--- src/rtl/medidor_pwm_pkg.sv ---
// Shared constants and FSM state encoding for the PWM duty/period meter.
// Duty codes share the 10-bit 0..1023 scale of the current setpoint.
package medidor_pwm_pkg;

  localparam int DUTY_W = 10;
  localparam logic [DUTY_W-1:0] FULL_SCALE = 10'd1023;

  typedef enum logic [1:0] {
    IDLE,
    ESPERA,
    MIDE
  } estado_t;

endpackage

--- src/rtl/divisor_secuencial.sv ---
// Restoring divider: cociente = floor(num*1024/den), one bit per cycle, 10 cycles from start to done.
// The caller guarantees num < den; abort (or reset) kills a division in flight and suppresses done.
module divisor_secuencial
  import medidor_pwm_pkg::*;
#(
  parameter int W = 20
) (
  input  logic              clk,
  input  logic              reset,
  input  logic              start,
  input  logic              abort,
  input  logic [W-1:0]      num,
  input  logic [W-1:0]      den,
  output logic              busy,
  output logic              done,
  output logic [DUTY_W-1:0] cociente
);

  localparam logic [3:0] ITER_LAST = 4'(DUTY_W - 1);

  logic [W-1:0] rem;
  logic [W-1:0] den_q;
  logic [3:0]   iter;
  logic [W-1:0] rem_src;
  logic [W-1:0] den_src;
  logic [W:0]   shifted;
  logic [W:0]   diff;
  logic         ge;

  // The start cycle already performs the first iteration on the raw operands.
  always_comb begin
    rem_src = start ? num : rem;
    den_src = start ? den : den_q;
    shifted = {rem_src, 1'b0};
    diff    = shifted - {1'b0, den_src};
    ge      = (shifted >= {1'b0, den_src});
  end

  always_ff @(posedge clk) begin
    if (reset) begin
      rem      <= '0;
      den_q    <= '0;
      iter     <= '0;
      busy     <= 1'b0;
      done     <= 1'b0;
      cociente <= '0;
    end else if (abort) begin
      iter <= '0;
      busy <= 1'b0;
      done <= 1'b0;
    end else begin
      done <= 1'b0;
      if (start || busy) begin
        rem      <= ge ? diff[W-1:0] : shifted[W-1:0];
        cociente <= {cociente[DUTY_W-2:0], ge};
        if (start) begin
          busy  <= 1'b1;
          den_q <= den;
          iter  <= 4'd1;
        end else if (iter == ITER_LAST) begin
          busy <= 1'b0;
          done <= 1'b1;
        end else begin
          iter <= iter + 4'd1;
        end
      end
    end
  end

endmodule

--- src/rtl/medidor_pwm.sv ---
// Measures an asynchronous PWM input: duty as floor(high*1024/period), plus period and stuck/overrun flags.
// valid pulses 12 cycles after the capturing rise; a rise arriving while the divider is busy is dropped (overrun).
module medidor_pwm
  import medidor_pwm_pkg::*;
#(
  parameter int CNT_W      = 20,
  parameter int TIMEOUT    = 1000000,
  parameter int MIN_PERIOD = 16
) (
  input  logic              clk,
  input  logic              reset,
  input  logic              pwm_in,
  input  logic              enable,
  output logic [DUTY_W-1:0] duty,
  output logic [CNT_W-1:0]  periodo,
  output logic              valid,
  output logic              stuck,
  output logic              overrun
);

  localparam logic [CNT_W-1:0] CNT_MAX = {CNT_W{1'b1}};
  localparam logic [CNT_W-1:0] CNT_ONE = CNT_W'(1);
  localparam logic [CNT_W-1:0] TO_LAST = CNT_W'(TIMEOUT - 1);
  localparam logic [CNT_W-1:0] TO_HOLD = CNT_W'(TIMEOUT);
  localparam logic [CNT_W-1:0] MIN_P   = CNT_W'(MIN_PERIOD);

  logic              sync_a, sync_b, sync_prev, rise;
  estado_t           state, state_nx;
  logic              arm, capture, timeout, abort, accept, drop;
  logic              start_q, div_busy, div_done;
  logic [DUTY_W-1:0] cociente;
  logic [CNT_W-1:0]  period_cnt, high_cnt, idle_cnt, snap_p, snap_h;

  assign rise = sync_b & ~sync_prev;

  always_ff @(posedge clk) begin
    if (reset) state <= IDLE;
    else       state <= state_nx;
  end

  always_comb begin
    state_nx = state;
    arm      = 1'b0;
    capture  = 1'b0;
    timeout  = 1'b0;
    abort    = 1'b0;
    accept   = 1'b0;
    drop     = 1'b0;
    if (!enable) begin
      state_nx = IDLE;
      abort    = 1'b1;
    end else begin
      case (state)
        IDLE:   state_nx = ESPERA;
        ESPERA: begin
          if (rise) begin
            arm      = 1'b1;
            state_nx = MIDE;
          end else if (idle_cnt == TO_LAST) begin
            timeout = 1'b1;
            abort   = 1'b1;
          end
        end
        MIDE: begin
          if (rise) begin
            capture = 1'b1;
          end else if (idle_cnt == TO_LAST) begin
            timeout  = 1'b1;
            abort    = 1'b1;
            state_nx = ESPERA;
          end
        end
        default: state_nx = IDLE;
      endcase
    end
    // A pending start counts as busy so two snapshots never race into the divider.
    if (capture && period_cnt >= MIN_P) begin
      accept = ~(start_q | div_busy);
      drop   = start_q | div_busy;
    end
  end

  always_ff @(posedge clk) begin
    if (reset) begin
      sync_a     <= 1'b0;
      sync_b     <= 1'b0;
      sync_prev  <= 1'b0;
      start_q    <= 1'b0;
      period_cnt <= '0;
      high_cnt   <= '0;
      idle_cnt   <= '0;
      snap_p     <= '0;
      snap_h     <= '0;
      duty       <= '0;
      periodo    <= '0;
      valid      <= 1'b0;
      stuck      <= 1'b0;
      overrun    <= 1'b0;
    end else begin
      sync_a    <= pwm_in;
      sync_b    <= sync_a;
      sync_prev <= sync_b;
      start_q   <= accept;
      valid     <= 1'b0;

      if (arm || capture) begin
        period_cnt <= CNT_ONE;
        high_cnt   <= CNT_ONE;
      end else if (state == MIDE) begin
        if (period_cnt != CNT_MAX)          period_cnt <= period_cnt + CNT_ONE;
        if (sync_b && high_cnt != CNT_MAX)  high_cnt   <= high_cnt + CNT_ONE;
      end

      // After a timeout the idle counter parks above the threshold so a stuck line reports only once.
      if (state == IDLE || arm || capture) idle_cnt <= '0;
      else if (timeout)                    idle_cnt <= TO_HOLD;
      else if (idle_cnt != TO_HOLD)        idle_cnt <= idle_cnt + CNT_ONE;

      if (accept) begin
        snap_p <= period_cnt;
        snap_h <= high_cnt;
      end
      if (drop) overrun <= 1'b1;

      if (timeout) begin
        stuck   <= 1'b1;
        duty    <= sync_b ? FULL_SCALE : '0;
        periodo <= '0;
        valid   <= 1'b1;
      end else if (div_done && enable) begin
        stuck   <= 1'b0;
        duty    <= cociente;
        periodo <= snap_p;
        valid   <= 1'b1;
      end
    end
  end

  divisor_secuencial #(.W(CNT_W)) u_div (
    .clk      (clk),
    .reset    (reset),
    .start    (start_q),
    .abort    (abort),
    .num      (snap_h),
    .den      (snap_p),
    .busy     (div_busy),
    .done     (div_done),
    .cociente (cociente)
  );

endmodule
--- config.mk ---
export PLATFORM = ihp-sg13g2
export DESIGN_NAME = medidor_pwm
export DESIGN_NICKNAME = d
export VERILOG_FILES = /design/src/rtl/medidor_pwm_pkg.sv /design/src/rtl/divisor_secuencial.sv /design/src/rtl/medidor_pwm.sv
export SDC_FILE = /design/constraint.sdc
export NUM_CORES = 1
export LEC_CHECK = 0
export BUFFER_PORTS_ARGS = -buffer_cell sg13g2_buf_2
export CORE_MARGIN = 24
export CORE_UTILIZATION = 35
export CTS_CLUSTER_SIZE = 7
export DETAILED_ROUTE_END_ITERATION = 8
export GPL_TIMING_DRIVEN = 1
export PLACE_DENSITY_LB_ADDON = 0.1
export SETUP_SLACK_MARGIN = 0.02
export SLEW_MARGIN = 10
export SYNTH_ARGS = -nofsm -noshare
export SYNTH_HDL_FRONTEND = slang
export SYNTH_SLANG_ARGS = --single-unit
--- constraint.sdc ---
create_clock -name clk -period 2.27 [get_ports clk]
set_clock_uncertainty 0.15 [all_clocks]
set_input_delay 0.5675 -clock clk [delete_from_list [all_inputs] [get_ports clk]]
set_output_delay 0.5675 -clock clk [all_outputs]
set_load 0.01 [all_outputs]
Yosys cells after proc, flatten, opt, wreduce, memory -nomap -nowiden
Cells that the tools add are included.
- input port bits: 4
- output and inout bits: 33
- memories kept: 0
- bits in registers: 195
- bits in latches: 0
- memory bits (writable): 0
- logic and storage cells: 118
- bits in read-only memories: 0
- mux-type cells: 39
- magnitude comparators: 2
- reduce and logical (&&, ||, !) cells: 30
- eq/ne operators: 11
- bitwise gates (word level): 7
- divide/modulo/power cells: 0
- multipliers: 0
- add/subtract/negate cells: 5
- shift-type cells: 0
- operators with widths (operator ; number):
    $mux W20 ; 5
    $add A20 B1 Y20 const B ; 3
    $ne A20 B20 Y1 const B ; 3
    $mux W10 ; 3
    $mux W1 ; 25
    $ge A21 B20 Y1 ; 1
    $eq A20 B20 Y1 const B ; 1
    $ge A20 B5 Y1 const B ; 1
    $sub A20 B20 Y20 ; 1
    $reduce_and A2 Y1 ; 7
    $reduce_bool A2 Y1 ; 6
    $reduce_or A2 Y1 ; 6
    $mux W4 ; 2
    $ne A2 B2 Y1 const B ; 4
    $mux W2 ; 3
    $pmux W2 S3 ; 1
    $not A1 Y1 ; 5
    $add A4 B1 Y4 const B ; 1
    $eq A4 B4 Y1 const B ; 1
    $logic_or A1 B1 Y1 ; 4
    $reduce_or A4 Y1 ; 1
    $logic_and A1 B1 Y1 ; 3
    $reduce_and A3 Y1 ; 1
    $reduce_or A3 Y1 ; 1
    other kinds (5) ; 5

Depth between registers and ports, before layout
Gate-level depths: netlist of the first run.
- word-level depth: 8
- depth in mapped cells: 17
- mapped depth without buffers: 10

Hierarchy
Synthesis of the first run repeated with hierarchy kept, for this count alone.
- cell total of the unflattened synthesis: 1262
- area total of the unflattened synthesis: 19871.1 sq um
- by module, submodules not included (module ; times used ; seq. area each (sq um) ; area an instance (sq um) ; cells an instance):
    medidor_pwm ; 1 ; 6809.4 ; 12140.2 ; 700
    divisor_secuencial ; 1 ; 2743.4 ; 7731.0 ; 562

Worst setup path before layout of the first run
OpenSTA, ideal clock, no wires.
- path type: register -> register
- start point: register start_q
- end point: register u_div.rem[12]
- slack: -0.010 ns
- cell stages (with the launch flop): 17
- buffers on the path: 6
- setup time: 0.122 ns
- data arrival time: 2.008 ns
- required time: 1.998 ns
- path through: dfrbpq_1 -> buf_16 -> mux2_2 -> and2_1 -> or4_1 -> a221oi_1 -> buf_4 -> a221oi_1 -> buf_4 -> a21o_2 -> buf_8 -> nand4_1 -> buf_8 -> and2_1 -> buf_8 -> mux2_1 -> a21oi_2
- longest elaborated chain between the ends: 3
- elaborated cells between the ends (all ways): 7
- classes of those cells: add/sub: 1; order compare: 1; mux: 3; reduce/logical: 2
- RTL lines (what ; line ; source):
    from (decl) ; medidor_pwm.sv:30 ; logic start_q, div_busy, div_done;
    from (signal assigned) ; medidor_pwm.sv:103 ; start_q <= accept;
    $mux W20, on equally long branches ; n/a ;
    $sub A20 B20 Y20 / $ge A21 B20 Y1 (equally long branches) ; divisor_secuencial.sv:35, divisor_secuencial.sv:36 ;
    $mux W20 ; divisor_secuencial.sv:54 ; rem <= ge ? diff[W-1:0] : shifted[W-1:0];
    to (signal assigned) ; divisor_secuencial.sv:54 ;
    to (decl) ; divisor_secuencial.sv:21 ; logic [W-1:0] rem;
Parallel ways exist; a longest one is shown, timed or not.
A chain may end at the register's enable or synchronous reset.

Worst setup path in the final report of the first run
- start point: register start_q
- end point: register u_div.rem[16]
The elaborated chain is that of the path after synthesis.

==> results_dict.tcl, run 1 <==
set metrics [dict create \
    p_sw_frac 0.1470 \
    power.density_nw_per_um2 334.3 \
    netlist_instances 1234 \
    via_per_inst 5.509 \
    drv_fanout 1 \
    max_stage_delay_ps 220 \
    grt_pass1_vias 9352 \
    rsz0062_at_grt "yes" \
    power_frac_clock 0.401 \
    cp_data_required_time_ps 2380 \
    pwr-share-seq 0.586 \
    worst-path-max-fanout 4 \
    metal4_usage 0.0002652 \
    path_cells "buf_1, mux2_1, and2_1, or4_1, a221oi_1, buf_2, a221oi_1, buf_2, buf_2, a21oi_2, a21o_1, nand4_1, or4_1, nand3_1" \
    final_nets 1635 \
    wl_per_cell_um 24.18 \
    min_path_type "reg -> reg" \
    use_metal3 0.1131 \
    fin_crit_ps 2266 \
    io_buffers 36 \
    reg2reg_slack_ps 4 \
    dieHeight_um 283.4 \
    rows 61 \
    synth_seq_cells 195 \
    run_status "complete, but fails checks" \
    gp_congestion 0.4787 \
    via_count 8996 \
    r2r-end "u_div.rem[16]" \
    drt-pass1-iter-count 4 \
    clockBufferDepth 3 \
    cap_violations 0 \
    grt_pass1_wl_mm 62.06 \
    syn2layout_area_growth_pct 22.57 \
    ys_types 35 \
    final_common_cell "nand2_1" \
    syn_avg_cell_area_um2 15.71 \
    ys_warn_count 1 \
    wl_mm 39.49 \
    min-delay-start "sync_a" \
    maxSlewHeadroom 0.8321 \
    drt_iter0_markers 352 \
    endpoint_kind "flop" \
    grt_usage 0.06589 \
    grt.busiest_layer "Metal2" \
    coreArea_um2 54230 \
    p_comb_frac 0.013 \
    numCtsBuffers 49 \
    num_io_pins 37 \
    grt_max_degree 17 \
    cp.arrival_ps 2380 \
    h-tree-depth 5 \
    synth.cell_area_um2 19390 \
    max_clock_freq_mhz 441.3 \
    post-route-period-util 0.9982 \
    metal2_usage 0.1540 \
    setup_viol 0 \
    layout_common_cells "nand2_1 (228), tiehi (195), dfrbpq_1 (194), buf_1 (157), a21oi_1 (129)" \
    fp.dieW_um 283.4 \
    path_clk_slew_ps 30 \
    synth_ff_type "dfrbpq_1" \
    drive_gt1_frac 0.09492 \
    hpwl_mm 31.29 \
    drtAntennaViolNets 0 \
    startpoint "start_q" \
    tap-cell-count 0 \
    rr_worst_depth 14 \
    tns_ps 0 \
    slew_violations 0 \
    hold_viol_final 0 \
    antenna_cells 0 \
    grt_antenna_before_repair 0 \
    intPower_w 0.006776 \
    overflow 0 \
    switchingPower_w 0.001168 \
    violations "fanout limit" \
    p_leak_nw 1998 \
    clock_latency_ps 390 \
    max-vdd-ir-drop_mv 7.341 \
    critical_path_class "reg -> reg" \
    ys_seq_area_frac 0.4927 \
    r2r_start "start_q" \
    clkSinkCount 195 \
    hold_end "sync_b" \
    root_buffer "buf_8" \
    cpMostUsedCell "buf_2" \
    cts_tree "built" \
    dieArea_um2 80300 \
    cp-start-kind "flop" \
    hold_path_depth 1 \
    start_util 0.3575 \
    worst_pin_slew_ps 421.0 \
    cp_slowest_cell "dfrbpq_2" \
    total_power_w 0.007946 \
    drcViolationCount 0 \
]
metal layers:
metal	share of wire	vias to the layer above	routed length (µm)
Metal3	0.47	114	18460
Metal2	0.52	3986	20370
Metal5	0	-	0
Metal1	-	4896	-
Metal4	0.017	0	655
power groups by stage:
stage / Clock (W) / Combinational, W / Sequential [W]
global placement: 0 / 0.0000974 / 0.00470
global route: 0.00341 / 0.000117 / 0.00465
floorplan: 0 / 0.0000694 / 0.00470
detailed placement: 0 / 0.0000977 / 0.00470
CTS: 0.00326 / 0.0000978 / 0.00466
finish: 0.00319 / 0.0000999 / 0.00466
repair_timing:
item / 4_1_cts / 5_1_grt
pin swaps: 6 / 34
endpoints found under the setup margin: 16 / 45
hold buffers: 0 / 0
setup buffers: 17 / 4
gates resized for setup: 9 / 19
gates cloned: 0 / 0
registers in the layout, summed over array words and instances, names as in the netlist, 4 cells and up:
signal          flops
high_cnt           20
u_div.rem          20
periodo            20
u_div.cociente     10
u_div.den_q        20
u_div.iter          4
duty               10
period_cnt         20
snap_h             20
snap_p             20
idle_cnt           20
worst max-delay path by stage:
| stage | end | depth (start not counted) | slack (ps) |
|---|---|---|---|
| 6_report | u_div.rem[16] | 14 | 4 |
| 3_3_place_gp | u_div.rem[3] | 12 | -10 |
| 2_1_floorplan | u_div.rem[12] | 16 | 30 |
| 4_1_cts | u_div.rem[14] | 17 | 20 |
| 5_1_grt | u_div.rem[4] | 15 | -100 |
| 3_5_place_dp | u_div.rem[16] | 12 | -80 |
stage by stage:
| stage | setup WS (ps) | hold WS (ps) | instances | util | instance area [µm²] |
|---|---|---|---|---|---|
| detailed placement | -81.45 | 99.18 | 1565 | 0.4050 | 21960 |
| finish | 3.981 | 106.5 | 1633 | 0.4382 | 23770 |
| global placement | -13.95 | 98.22 | 1565 | 0.4050 | 21960 |
| CTS | 19.49 | 107.6 | 1635 | 0.4360 | 23650 |
| global route | -100.2 | 112.2 | 1633 | 0.4382 | 23770 |
| floorplan | 27.13 | 96.36 | 1428 | - | 20800 |
cell families after synthesis:
group           count (synthesis)  synth area share
compound gates                227            0.1113
xor+xnor                       81           0.06063
buf+inv                       112           0.04838
flops                         195            0.4927
mux                            38           0.03584
other cells                     1         0.0003743
simple gates                  580            0.2508
cell usage after synthesis, types with 3 or more instances:
master | count | area, µm²
a21o_1 | 11 | 139.7
a21oi_1 | 136 | 1234
a21oi_2 | 3 | 43.55
a221oi_1 | 6 | 87.09
a22oi_1 | 3 | 32.55
and2_1 | 27 | 244.9
and3_1 | 9 | 114.3
and4_1 | 8 | 116.1
buf_1 | 72 | 522.5
buf_2 | 6 | 54.43
buf_4 | 3 | 43.55
buf_8 | 6 | 141.5
dfrbpq_1 | 195 | 9553
inv_1 | 24 | 130.6
mux2_1 | 35 | 635.0
mux2_2 | 3 | 59.88
nand2_1 | 228 | 1655
nand2b_1 | 46 | 417.3
nand3_1 | 52 | 471.7
nand3b_1 | 12 | 152.4
nand4_1 | 20 | 217.7
nor2_1 | 108 | 783.8
nor2b_1 | 29 | 263.1
nor3_1 | 20 | 181.4
nor4_1 | 9 | 97.98
o21ai_1 | 67 | 607.8
or2_1 | 4 | 36.29
or4_1 | 6 | 87.09
xnor2_1 | 43 | 624.2
xor2_1 | 38 | 551.6
critical path: cells and delay by family, from the launching register on:
family | cells | cell delay (ps)
mux | 1 | 180
flops | 1 | 220
compound gates | 4 | 480
simple gates | 5 | 730
buf+inv | 4 | 390
area by class of cell:
class,instances,area [µm²]
fillers,3369,30470
flip-flops and latches,195,9555
multi-input cells,926,8958
repair buffers,240,2181
clock buffers,50,1511
tie cells,195,1415
inverters,24,130.6
clock inverters,3,16.33
(Power assumes the default switching activity.)
==> run 2: changes to the inputs <==
PLACE_DENSITY = 0.49   (was not set)
PLACE_DENSITY_LB_ADDON = not set   (was 0.1)
==> run 2 against run 1 <==
  * Final cell count fell by 2.4%
  * Power fell by 0.17%
  * First-iteration DRC count fell by 28%
  * Utilization fell by 0.76 points
  * Non-clock buffer count fell by 39
  * Final area fell by 1.7%
  * Clock power barely moved
  * Critical path depth rose by 2
  * Critical path type unchanged
  * Largest power group unchanged
  * The flow finishes with violations (fanout limit, setup timing)
  * Critical endpoint is now u_div.rem[3]
==> results_dict.tcl, run 2 (same netlist as run 1, synthesis figures left out) <==
set metrics [dict create \
    worst-path-max-fanout 7 \
    grt.busiest_layer "Metal2" \
    max_clock_freq_mhz 439.3 \
    grt_pass1_vias 9301 \
    run_status "complete, but fails checks" \
    critical_path_class "reg -> reg" \
    path_cells "buf_8, buf_1, mux2_2, inv_1, a221oi_1, a221oi_1, buf_2, a221oi_1, buf_2, a21o_2, nand4_1, buf_2, and2_2, buf_8, a21oi_1, a21o_1" \
    clock_latency_ps 380 \
    min_path_type "reg -> reg" \
    overflow 0 \
    start_util 0.3575 \
    drt_iter0_markers 253 \
    numCtsBuffers 49 \
    cp_slowest_cell "dfrbpq_2" \
    metal2_usage 0.1446 \
    hold_buffers 0 \
    p_leak_nw 2014 \
    crit_buf_inv 7 \
    grt_max_degree 17 \
    post-route-period-util 1.003 \
    dieArea_um2 80300 \
    tap-cell-count 0 \
    drive_gt1_frac 0.08908 \
    reg2reg_slack_ps -7 \
    setup_viol 1 \
    maxSlewHeadroom 0.8479 \
    cap_violations 0 \
    rr_worst_depth 16 \
    layout_common_cells "nand2_1 (228), tiehi (195), dfrbpq_1 (194), a21oi_1 (129), buf_1 (129)" \
    r2r_start "start_q" \
    drv_fanout 1 \
    final_common_cell "nand2_1" \
    pre_cts_ws_ps -91.09 \
    path_delay_family "compound AO/OA/AOI/OAI gates" \
    io_buffers 36 \
    power.density_nw_per_um2 339.7 \
    worst_pin_slew_ps 381.3 \
    antenna_cells 0 \
    gp_congestion 0.4801 \
    grt_antenna_before_repair 0 \
    r2r-end "u_div.rem[3]" \
    via_per_inst 5.494 \
    rows 61 \
    max_stage_delay_ps 200 \
    root_buffer "buf_8" \
    endpoint_kind "flop" \
    via_count 8757 \
    clkSinkCount 195 \
    drt-pass1-iter-count 4 \
    rsz0062_at_grt "yes" \
    grt_pass1_wl_mm 59.67 \
    fill_cells 3407 \
    path_clk_slew_ps 30 \
    fp.dieW_um 283.4 \
    wl_mm 38.53 \
    syn2layout_area_growth_pct 20.45 \
    clockBufferDepth 3 \
    max-vdd-ir-drop_mv 13.22 \
    grt_usage 0.06304 \
    setup_slack_ps -6.572 \
    fin_crit_ps 2277 \
    wl_per_cell_um 24.17 \
    metal4_usage 0.0001061 \
    hold_viol_final 0 \
    drtAntennaViolNets 0 \
    dieHeight_um 283.4 \
    use_metal3 0.1104 \
    violations "fanout limit, setup timing" \
    hold_end "sync_b" \
    slew_violations 0 \
    hpwl_mm 30.40 \
    hold_path_depth 1 \
    placed_cells 1528 \
    cp-start-kind "flop" \
    cp_data_required_time_ps 2380 \
    drcViolationCount 0 \
    coreArea_um2 54230 \
    cp.arrival_ps 2390 \
    min-delay-start "sync_a" \
    h-tree-depth 5 \
    final_nets 1596 \
    num_io_pins 37 \
    cts_tree "built" \
    layout.cells.non_filler 1594 \
]
==> run 2: per-stage QoR <==
| step | utilization | power, W | TNS [ps] | instance area, µm² | hold WS [ps] |
|---|---|---|---|---|---|
| floorplan | - | 0.004769 | 0 | 20800 | 96.36 |
| global placement | 0.3985 | 0.004799 | -61.83 | 21610 | 108.9 |
| detailed placement | 0.3985 | 0.004798 | -826.5 | 21610 | 106.2 |
| CTS | 0.4275 | 0.008001 | 0 | 23180 | 100.5 |
| global route | 0.4306 | 0.008165 | -1325 | 23360 | 123.8 |
| finish | 0.4306 | 0.007933 | -6.572 | 23360 | 110.3 |
==> run 2: where the power goes <==
part / internal, W / switching [W]
Clock: 0.00210 / 0.00107
Combinational: 0.0000171 / 0.0000826
Sequential: 0.00466 / 0.00000278
==> run 2: worst max-delay path by stage <==
stage	from	to	slack (ps)	cells after the start
after floorplan	start_q	u_div.rem[12]	30	16
after global placement	start_q	u_div.rem[15]	-20	13
after detailed placement	start_q	u_div.rem[3]	-90	13
after CTS	start_q	u_div.rem[17]	30	14
after global routing	start_q	u_div.rem[2]	-110	16
final	start_q	u_div.rem[3]	-7	16
==> run 2: per-layer routing <==
metal / wire length [µm] / vias up
Metal1: - / 4808
Metal2: 20040 / 3868
Metal3: 18110 / 79
Metal4: 374 / 2
Metal5: 3 / -
==> run 2: cell type report <==
type | instances | area (µm²) | share of cell area
inverters | 24 | 130.6 | 0.005594
clock inverters | 3 | 16.33 | 0.0006992
repair buffers | 201 | 1789 | 0.07660
clock buffers | 50 | 1511 | 0.06471
flip-flops and latches | 195 | 9555 | 0.4091
multi-input cells | 926 | 8938 | 0.3827
tie cells | 195 | 1415 | 0.06060
==> run 2: repair_timing <==
item | 4_1_cts | 5_1_grt
pin swaps | 5 | 13
setup buffers | 5 | 8
resized for setup | 4 | 22
endpoints found under the setup margin | 19 | 69
==> run 2: worst register-to-register path, stage by stage (launching register included) <==
cell and delay [ps]:
dfrbpq_2 200, buf_8 90, buf_1 80, mux2_2 150, inv_1 30, a221oi_1 180
a221oi_1 130, buf_2 110, a221oi_1 150, buf_2 120, a21o_2 110, nand4_1 130
buf_2 140, and2_2 120, buf_8 100, a21oi_1 70, a21o_1 110
==> run 3: changes to the inputs <==
RECOVER_POWER = 25   (was not set)
==> run 3 against run 2 <==
  * The run still ends with fanout limit, setup timing unresolved
  * Global-route usage stayed put
  * Power hardly changed
  * Flip-flop and latch count stayed put
  * Combinational power hardly changed
  * First-iteration DRC count is 1.6% higher
  * Utilization is 0.11 points lower
  * Critical path type unchanged
==> results_dict.tcl, run 3 (same netlist as run 1, synthesis figures left out) <==
set metrics [dict create \
    rows 61 \
    power.density_nw_per_um2 340.7 \
    io_buffers 36 \
    cts_tree "built" \
    setup_viol 1 \
    cap_violations 0 \
    critical_path_class "reg -> reg" \
    p_leak_nw 2016 \
    overflow 0 \
    final_util 0.4295 \
    grt_antenna_before_repair 0 \
    final_nets 1596 \
    path_delay_family "compound AO/OA/AOI/OAI gates" \
    slew_violations 0 \
    start_util 0.3575 \
    worst_pin_slew_ps 380.3 \
    drv_fanout 1 \
    cp-start-kind "flop" \
    cp.arrival_ps 2380 \
    wl_per_cell_um 24.14 \
    via_count 8769 \
    fp.dieW_um 283.4 \
    dieArea_um2 80300 \
    dieHeight_um 283.4 \
    num_io_pins 37 \
    grt_max_degree 17 \
    drive_gt1_frac 0.06838 \
    path_clk_slew_ps 30 \
    min_path_type "reg -> reg" \
    placed_cell_area_um2 21610 \
    syn2layout_area_growth_pct 20.14 \
    gp_congestion 0.4801 \
    cp_slowest_cell "dfrbpq_2" \
    h-tree-depth 5 \
    worst-path-max-fanout 7 \
    final_common_cell "nand2_1" \
    cp_data_required_time_ps 2380 \
    run_status "complete, but fails checks" \
    fill_cells 3413 \
    max-vdd-ir-drop_mv 13.22 \
    fin_crit_ps 2270 \
    via_per_inst 5.501 \
    tap-cell-count 0 \
    drt_iter0_markers 257 \
    clockBufferDepth 3 \
    design_area_um2 23300 \
    rsz0062_at_grt "yes" \
    grt_pass1_vias 9301 \
    post-route-period-util 1.000 \
    violations "fanout limit, setup timing" \
    hpwl_mm 30.40 \
    antenna_cells 0 \
    hold_viol_final 0 \
    max_stage_delay_ps 200 \
    maxSlewHeadroom 0.8483 \
    grt_usage 0.06304 \
    drt-pass1-iter-count 4 \
    layout_common_cells "nand2_1 (228), tiehi (195), dfrbpq_1 (194), buf_1 (162), a21oi_1 (129)" \
    clock_latency_ps 380 \
    numCtsBuffers 49 \
    clkSinkCount 195 \
    drtAntennaViolNets 0 \
    grt_pass1_wl_mm 59.67 \
    setup_slack_ps -0.07350 \
    max_clock_freq_mhz 440.5 \
    endpoint_kind "flop" \
    drcViolationCount 0 \
    crit_buf_inv 7 \
    root_buffer "buf_8" \
    total_power_w 0.007936 \
    wl_mm 38.48 \
    path_cells "buf_8, buf_1, mux2_2, inv_1, a221oi_1, a221oi_1, buf_2, a221oi_1, buf_2, a21o_2, nand4_1, buf_2, and2_2, buf_8, a21oi_1, a21o_1" \
    coreArea_um2 54230 \
]
==> run 3: cell types whose count changed in the layout (fill, tap and decap cells not counted) <==
cell and delta:
buf_1 +33, buf_2 -33
==> run 3: where the power goes <==
group	total, W	switching [W]	internal [W]
Clock	0.00318	0.00107	0.00210
Sequential	0.00466	0.00000275	0.00466
Combinational	0.0000997	0.0000825	0.0000170
Total	0.00794	0.00116	0.00677
==> run 3: per-layer routing <==
| metal | wire length (µm) | GRT usage | part of all wire |
|---|---|---|---|
| Metal4 | 391 | 0.0001061 | 0.010 |
| Metal5 | 58 | 0 | 0.0015 |
| Metal2 | 19960 | 0.1446 | 0.52 |
| Metal3 | 18070 | 0.1104 | 0.47 |
==> run 3: final timing paths <==
kind / startpoint / to / slack (ps) / cells past startpoint
worst max-delay path: start_q / u_div.rem[3] / -0.07 / 16
worst min-delay path: sync_a / sync_b / 110 / 1
worst max register to register: start_q / u_div.rem[3] / -0.07 / 16
worst min register to register: sync_a / sync_b / 110 / 1
==> run 3: layout make-up <==
| class | instances | area (µm²) | share of cell area |
|---|---|---|---|
| tie | 195 | 1415 | 0.06075 |
| multi-input combinational | 926 | 8938 | 0.3837 |
| clock buffer | 50 | 1511 | 0.06488 |
| inverter | 24 | 130.6 | 0.005608 |
| sequential | 195 | 9555 | 0.4102 |
| clock inverter | 3 | 16.33 | 0.0007010 |
| timing repair buffer | 201 | 1729 | 0.07423 |
==> run 3: what timing repair did <==
action | in CTS | in global routing
gates resized for setup | 4 | 22
setup buffers | 5 | 8
hold endpoints to repair | 0 | 0
endpoints found under the setup margin | 19 | 69
hold buffers | 0 | 0
pin swaps | 5 | 13
==> run 3: stage by stage <==
step | setup slack (ps) | std cells | setup TNS [ps] | hold WS, ps
after global routing | -105.2 | 1594 | -1325 | 123.8
after floorplan | 27.13 | 1428 | 0 | 96.36
after global placement | -19.47 | 1528 | -61.83 | 108.9
after CTS | 25.57 | 1586 | 0 | 100.5
final | -0.07350 | 1594 | -0.07350 | 110.3
after detailed placement | -91.09 | 1528 | -826.5 | 106.2
==> run 3: worst reg2reg max path: stages, from the launching register on <==
cell and delay, ps:
dfrbpq_2 200, buf_8 90, buf_1 80, mux2_2 150
inv_1 30, a221oi_1 180, a221oi_1 130, buf_2 110
a221oi_1 150, buf_2 120, a21o_2 110, nand4_1 120
buf_2 140, and2_2 120, buf_8 100, a21oi_1 70
a21o_1 110
